**src/rtl/fetch_stage.sv**
```systemverilog
// Instruction fetch stage with IF/ID register, beq/j redirect and stall.
// Ports: clk_i/rst_i, start_i, imem_addr_o/imem_data_i, stall_i,
//   branch_i/eq_i/jump_i, pc_o, if_id_instr_o/pc4_o/valid_o, fetch_cnt_o.
module fetch_stage #(
  parameter logic [31:0] RESET_PC = 32'h0000_0000,
  parameter int unsigned CNT_W    = 16
) (
  input  logic             clk_i,
  input  logic             rst_i,
  input  logic             start_i,
  output logic [31:0]      imem_addr_o,
  input  logic [31:0]      imem_data_i,
  input  logic             stall_i,
  input  logic             branch_i,
  input  logic             eq_i,
  input  logic             jump_i,
  output logic [31:0]      pc_o,
  output logic [31:0]      if_id_instr_o,
  output logic [31:0]      if_id_pc4_o,
  output logic             if_id_valid_o,
  output logic [CNT_W-1:0] fetch_cnt_o
);

  typedef enum logic {
    IDLE,
    RUN
  } state_e;

  typedef struct packed {
    logic [31:0] instr;
    logic [31:0] pc4;
    logic        valid;
  } if_id_t;

  localparam if_id_t BUBBLE = '0;

  state_e           state_q, state_d;
  logic [31:0]      pc_q, pc_d;
  if_id_t           ifid_q, ifid_d;
  logic [CNT_W-1:0] cnt_q, cnt_d;

  logic        jump_tk;
  logic        br_tk;
  logic        do_stall;
  logic        do_jump;
  logic        do_br;
  logic        do_fetch;
  logic [31:0] pc4;
  logic [31:0] br_off;
  logic [31:0] jump_tgt;
  logic [31:0] br_tgt;

  assign pc4      = pc_q + 32'd4;
  // Redirects only count when the IF/ID slot holds a real instruction.
  assign jump_tk  = jump_i & ifid_q.valid;
  assign br_tk    = branch_i & eq_i & ifid_q.valid;
  assign jump_tgt = {ifid_q.pc4[31:28], ifid_q.instr[25:0], 2'b00};
  assign br_off   = {{14{ifid_q.instr[15]}}, ifid_q.instr[15:0], 2'b00};
  assign br_tgt   = ifid_q.pc4 + br_off;

  // One-hot action select: stall > jump > branch > fetch.
  assign do_stall = stall_i;
  assign do_jump  = ~stall_i & jump_tk;
  assign do_br    = ~stall_i & ~jump_tk & br_tk;
  assign do_fetch = ~stall_i & ~jump_tk & ~br_tk;

  always_comb begin
    state_d = state_q;
    pc_d    = pc_q;
    ifid_d  = ifid_q;
    cnt_d   = cnt_q;
    unique case (state_q)
      IDLE: begin
        if (start_i) state_d = RUN;
      end
      RUN: begin
        unique case (1'b1)
          do_stall: begin
          end
          do_jump: begin
            pc_d   = jump_tgt;
            ifid_d = BUBBLE;
          end
          do_br: begin
            pc_d   = br_tgt;
            ifid_d = BUBBLE;
          end
          do_fetch: begin
            pc_d         = pc4;
            ifid_d.instr = imem_data_i;
            ifid_d.pc4   = pc4;
            ifid_d.valid = 1'b1;
            cnt_d        = cnt_q + CNT_W'(1);
          end
          default: begin
          end
        endcase
      end
      default: state_d = IDLE;
    endcase
  end

  always_ff @(posedge clk_i or negedge rst_i) begin
    if (!rst_i) begin
      state_q <= IDLE;
      pc_q    <= RESET_PC;
      ifid_q  <= BUBBLE;
      cnt_q   <= '0;
    end else begin
      state_q <= state_d;
      pc_q    <= pc_d;
      ifid_q  <= ifid_d;
      cnt_q   <= cnt_d;
    end
  end

  assign imem_addr_o   = pc_q;
  assign pc_o          = pc_q;
  assign if_id_instr_o = ifid_q.instr;
  assign if_id_pc4_o   = ifid_q.pc4;
  assign if_id_valid_o = ifid_q.valid;
  assign fetch_cnt_o   = cnt_q;

endmodule

```
**config.mk**
```make
export PLATFORM = asap7
export DESIGN_NAME = fetch_stage
export DESIGN_NICKNAME = d
export VERILOG_FILES = /design/src/rtl/fetch_stage.sv
export SDC_FILE = /design/constraint.sdc
export NUM_CORES = 1
export LEC_CHECK = 0
export BUFFER_PORTS_ARGS = -buffer_cell BUFx2_ASAP7_75t_R
export CORE_MARGIN = 2.5
export CORE_UTILIZATION = 46
export CORNER = TC
export CTS_BUF_LIST = BUFx2_ASAP7_75t_R BUFx4_ASAP7_75t_R BUFx8_ASAP7_75t_R
export CTS_CLUSTER_SIZE = 20
export DETAILED_ROUTE_END_ITERATION = 8
export PLACE_DENSITY_LB_ADDON = 0.12
export SKIP_LAST_GASP = 1
export SYNTH_ARGS = -nofsm -noshare
export SYNTH_HDL_FRONTEND = slang
export SYNTH_SLANG_ARGS = --single-unit
```
**constraint.sdc**
```tcl
# times in ps, capacitances in fF
create_clock -name clk_i -period 870 [get_ports clk_i]
set_input_delay 43.5 -clock clk_i [delete_from_list [all_inputs] [get_ports clk_i]]
set_output_delay 43.5 -clock clk_i [all_outputs]
set_load 2 [all_outputs]
```
==> impl_results.md, run 1 <==
- Status: finished, final reports clean
- Vias in the first global route: 9159
- Synth warn: 1
- CTS Buffer Depth: 2
- P_int: 0.4228 mW
- Cell Area, Synth: 125.8 µm²
- Worst-path maximum fanout: 9
- Min Tclk post-route: 478.9 ps
- Top FF cell, synth: DFFASRHQNx1
- Most common cell in the synthesized netlist: INVx1
- Initial core utilization: 47.15%
- P per Cell Area: 4864 nW/µm²
- H-tree depth: 4
- Hold crit path type: in -> async
- Post-CTS sizing: 0
- DRT iter0 DRCs: 208
- Via count: 10340
- Synth top area cells: DFFASRHQNx1 34%, XNOR2x2 6.8%, BUFx2 5.6%, AO22x1 4.6%, INVx1 4.3%
- # rows: 60
- Synth unique cells: 43
- Syn Area/Cell: 0.1334 µm²
- Critical Path RT: 930 ps
- Root Buffer: BUFx4
- F_max: 2.088 GHz
- Worst-Skew Late Latency: 80 ps
- Final Slew Violations: 0
- Largest net degree at the start of global routing: 93
- Fin crit share: 55.04%
- Crit path arrival time: 539 ps
- Share of cells above drive strength 1: 39.18%
- Startpoint types: flop
- Relative slew margins: 22.26%
- Max Cap Violations: 0
- GRT overflow: 0
- Sw power: 0.3083 mW
- Static Leak: 103.2 nW
- DR WL/cell: 2.671 µm
- Area Overhead vs Synth: 19.50%
- First-pass GRT wire length: 5307 µm
- Sequential share of power: 32.1%
- RSZ-0062 raised after global routing: no
- Flops & latches, synth: 114
- Yosys top cell area share: 34.35%
- DP Cell Count: 1263
- Tot GR Track Use: 9.176%
- Clock share of power: 20.8%
- Die Footprint: 463.8 µm²
- Synth Instances: 943
- Top sig layer: M5
- Ys async rst share: 100.0%
- Sw Ratio: 42.16%
- Initial DRT Pass Iterations: 4
- Horiz. Die Dim: 21.54 µm
- Tightest Pin Transition: 248.8 ps
- Final antenna-violating net count: 0
- N_diodes: 0
- Cell taking the most area after synthesis: DFFASRHQNx1
- Routed vias/inst: 7.586
- Hpwl dp: 2689 µm
- Fillcell total: 1508
- CTS tree: done
- Worst-path clk slew: 18 ps
- IO Pins: 184
- Placer Congestion: 0.5774
- Setup Skew: 5.563 ps
- Port bufs: 183
- WL M3: 1777 µm
- Net count, final: 1271
- M4 Wirelength: 409 µm
- Setup CP Type: reg -> reg
- Final Hold Fails: 0
- Logic gate share of total power: 47.1%
- Die Span Y: 21.54 µm
- Sequential fraction of the synthesis area: 34.35%
- DRC errors left: 0
- Non-Filler Instances: 1363
- Critical path endpoint category: flop
- Sinks on the clock net: 114
- Final setup TNS: 0 ps
- # setup viols final: 0
- PnR worst setup slack: 391.1 ps
- VDD IR max: 0.001754 V
- Worst hold slack: 8.028 ps
- Dpl ws: 396.9 ps
- Num CTS Buffers: 17
- Routed length on M2: 1290 µm
- Final wirelength: 3641 µm
- Core Region: 266.8 µm²
- Post-synth top cells: 125 x INVx1, 114 x DFFASRHQNx1, 97 x BUFx2
## power by group through the flow
stage | Sequential (mW) | Clock (mW) | Combinational (mW)
global placement | 0.237 | 0 | 0.341
CTS | 0.234 | 0.153 | 0.348
floorplan | 0.207 | 0 | 0.296
finish | 0.235 | 0.152 | 0.345
detailed placement | 0.237 | 0 | 0.342
global route | 0.238 | 0.157 | 0.362
## metrics by stage
stage | total power [mW] | util, % | instance area, µm²
finish | 0.7313 | 56.35 | 150.3
global route | 0.7575 | 56.35 | 150.3
CTS | 0.7342 | 56.32 | 150.3
detailed placement | 0.5782 | 52.68 | 140.6
global placement | 0.5778 | 52.68 | 140.6
floorplan | 0.5022 | - | 130.8
## what timing repair did
item | CTS | global route
setup buffers | 0 | 0
hold buffers | 68 | 1
endpoints found under the hold margin | 79 | 1
setup endpoints to repair | 0 | 0
## state kept, by name, indices dropped and copies added (netlist names)
name / count
state_q: 1
if_id_instr_o: 32
if_id_pc4_o: 32
fetch_cnt_o: 16
if_id_valid_o: 1
imem_addr_o: 32
## kinds of logic (layout without fill, tap and decap cells)
logic type,count (synthesis),count (layout),share of synthesized area [%]
AOI/OAI and AO/OA,270,270,26.23
adders and majority gates,6,6,0.6837
DFF,114,114,34.35
xor gates and xnor gates,78,78,9.943
other,1,114,0.03477
buffers and inverters,226,413,10.29
and+or+nand+nor,248,248,18.47
## layer usage
layer	global-route usage, %	vias to the layer above
M7	0	-
M4	3.888	143
M3	18.73	671
M1	-	3731
M2	19.41	5795
M6	0	0
M5	2.711	0
## cell type report
class / count / area, µm² / area share (%)
tap: 120 / 3.499 / 2.327
tie: 114 / 4.986 / 3.317
clock inverter: 13 / 1.677 / 1.115
multi-input combinational: 602 / 69.60 / 46.30
sequential: 114 / 43.22 / 28.74
timing repair buffer: 257 / 18.82 / 12.52
clock buffer: 18 / 3.076 / 2.046
inverter: 125 / 5.468 / 3.637
## cell usage in the layout, fill, tap and decap left out, drive strengths merged, types with 3 or more instances in the layout
cell type    n
AOI22        5
AO32        15
DFFASRHQN  114
OAI21       28
NAND2       40
MAJ          5
AND4        20
AND5         3
OR5         12
OAI22       20
NOR2        24
AOI21       17
XNOR2       53
OR4         22
AO21        59
AOI211       7
OA31         4
AO221       23
XOR2        25
NOR3         4
INV        136
TIEHI      114
AND3        18
OA211       14
AO22        44
BUF        275
OR2         21
OA21        24
OR3         40
AND2        42
## critical path, stage by stage (launching register included)
cell and delay, ps:
DFFASRHQNx1 86, OR5x1 72, OR4x1 71, OR4x1 73, OR4x1 62, OA33x2 43
OA222x2 32, NAND2x2 14
## final timing paths
| path | startpoint | endpoint | slack [ps] | depth (start not counted) |
|---|---|---|---|---|
| min in group clk_i | jump_i | if_id_pc4_o[20] | 13 | 3 |
| max in group asynchronous | rst_i | imem_addr_o[15] | 690 | 4 |
| worst max register to register | imem_addr_o[2] | imem_addr_o[30] | 391 | 7 |
| worst max-delay path | imem_addr_o[2] | imem_addr_o[30] | 391 | 7 |
| worst min register to register | imem_addr_o[0] | imem_addr_o[0] | 56 | 1 |
| worst min-delay path | rst_i | imem_addr_o[19] | 8 | 3 |
(Power assumes the default switching activity.)
==> run 2, diff against run 1 <==
- clock period: 870 -> 410 ps (I/O delays scaled with it)
==> run 2 against run 1 <==
Compared with the run above:
- register-to-register slack lost 370 ps
- first-iteration DRC count grew 21%
- largest cell class unchanged
- clock power grew 110%
==> impl_results.md, run 2 (same netlist as run 1, synthesis figures left out) <==
- Storage element area: 43.22 µm²
- Worst-Skew Late Latency: 80 ps
- Initial DRT Pass Iterations: 4
- Status: finished, final reports clean
- Routed length on M2: 1298 µm
- M4 Wirelength: 439 µm
- Placer Congestion: 0.5824
- N_diodes: 0
- RSZ-0062 raised after global routing: no
- Startpoint types: flop
- IO Pins: 184
- P_int: 0.9308 mW
- VDD IR max: 0.004082 V
- Most frequent cells in the layout: 288 x BUFx2, 125 x INVx1, 114 x DFFASRHQNx1, 114 x TIEHIx1, 58 x AO21x1
- Global Route M3 Usage: 19.89%
- Initial core utilization: 47.15%
- Die Footprint: 463.8 µm²
- Worst-path maximum fanout: 4
- Static Leak: 112.4 nW
- DP Cell Count: 1304
- DR WL/cell: 2.607 µm
- Leading cell type in the layout, fill and taps excluded: BUFx2
- Worst-path clk slew: 18 ps
- Tightest Pin Transition: 267.6 ps
- Share of cells above drive strength 1: 42.81%
- M2 Use GR: 20.32%
- Sequential share of power: 29.3%
- Post-layout util: 58.84%
- Horiz. Die Dim: 21.54 µm
- Via count: 10670
- Dpl ws: 28.99 ps
- Slowest CP cell: DFFASRHQNx1
- Critical Path RT: 470 ps
- CP Depth: 9
- Worst setup path end: imem_addr_o[24]
- Non-Filler Instances: 1442
- Logic gate share of total power: 50.6%
- Area of the multi-input gates: 69.60 µm²
- Tot GR Track Use: 9.583%
- F_max: 2.558 GHz
- Relative slew margins: 16.39%
- Largest net degree at the start of global routing: 94
- Fillcell total: 1591
- Num CTS Buffers: 17
- Core Region: 266.8 µm²
- First-pass GRT wire length: 5546 µm
- Final Slew Violations: 0
- Crit path arrival time: 451 ps
- Crit Reg-Reg Endpoint: imem_addr_o[24]
- Busiest grt layer: M2
- Setup crit start: if_id_instr_o[1]
- Final Hold Fails: 0
- Area Overhead vs Synth: 24.79%
- Hpwl dp: 2840 µm
- Worst R2R Path Depth: 9
- Fin crit share: 95.37%
- P per Cell Area: 10130 nW/µm²
- Final antenna-violating net count: 0
- Overall power: 1.591 mW
- # setup viols final: 0
- GR Util M4: 3.880%
- CTS Buffer Depth: 2
- Post-CTS sizing: 0
- Routed vias/inst: 7.396
- Min Tclk post-route: 391.0 ps
- Root Buffer: BUFx4
- Worst-path cell chain: INVx1 -> FAx1 -> OAI21x1 -> AOI211x1 -> OR5x1 -> AO211x2 -> OA211x2 -> XNOR2x2 -> AO21x1
- FF-to-FF Start: if_id_instr_o[1]
- DRC errors left: 0
- Max Cap Violations: 0
- GRT overflow: 0
- Crit path largest cell delay: 69 ps
- Vias in the first global route: 9605
- WL M3: 1868 µm
- Port bufs: 183
- DRT iter0 DRCs: 251
- # rows: 60
- Clock share of power: 20.1%
- Largest delay share family, worst path: compound AO/OA/AOI/OAI gates
- PnR worst setup slack: 19.00 ps
- FF-to-FF setup slack: 19 ps
- Hold crit path type: in -> reg
- Die Span Y: 21.54 µm
- Buffers and inverters on the worst path: 1
- Setup CP Type: reg -> reg
- Final wirelength: 3759 µm
- Sw Ratio: 41.48%
- Sw power: 0.6597 mW
- H-tree depth: 4
- Sinks on the clock net: 114
- Net count, final: 1349
- Critical path endpoint category: flop
- Setup Skew: 5.509 ps
- CTS tree: done
## run 2: cell types whose count changed in the layout (fill, tap and decap cells not counted), sizes merged
cell	delta
BUF	+78
INV	+1
## run 2: how the worst min path moves through the flow
stage	startpoint	to	slack [ps]	cells after the start
floorplan	rst_i	fetch_cnt_o[0]	-0.7	0
global placement	start_i	state_q	40	3
detailed placement	start_i	state_q	40	3
CTS	start_i	state_q	4	6
global route	start_i	state_q	2	6
finish	start_i	state_q	6	6
## run 2: final cells by class
cell class                 instances  share of cell area (%)
tie                              114                   3.176
multi-input combinational        602                   44.34
inverter                         125                   3.483
sequential                       114                   27.53
clock buffer                      18                   1.960
tap                              120                   2.229
timing repair buffer             335                   16.21
clock inverter                    14                   1.077
## run 2: timing repair
action,in CTS,in global routing
hold buffers,105,1
endpoints found under the hold margin,88,2
setup buffers,0,0
## run 2: worst register-to-register path, stage delays in order, from the launching register on
cell         delay (ps)
DFFASRHQNx1          69
INVx1                29
FAx1                 33
OAI21x1              22
AOI211x1             33
OR5x1                66
AO211x2              28
OA211x2              41
XNOR2x2              32
AO21x1               18
## run 2: routing by layer
metal / up-vias / part of all wire [%]
M1: 3888 / -
M2: 5942 / 35
M4: 140 / 12
M3: 693 / 50
M7: - / 0
M6: 0 / 0
M5: 2 / 4.0
## run 2: metrics by stage
stage	setup TNS (ps)	instance area, µm²	hold WS [ps]
final	0	157.0	6.233
after global routing	0	157.0	2.275
after CTS	0	156.9	4.416
after detailed placement	0	144.5	40.32
after global placement	0	144.5	40.28
after floorplan	-10.04	130.8	-0.6627
## run 2: power by group through the flow
| stage | Sequential (mW) | Clock [mW] | Combinational, mW |
|---|---|---|---|
| 3_5_place_dp | 0.472 | 0 | 0.787 |
| 4_1_cts | 0.466 | 0.322 | 0.811 |
| 5_1_grt | 0.472 | 0.333 | 0.847 |
| 6_report | 0.467 | 0.319 | 0.804 |
| 2_1_floorplan | 0.438 | 0 | 0.627 |
| 3_3_place_gp | 0.471 | 0 | 0.784 |
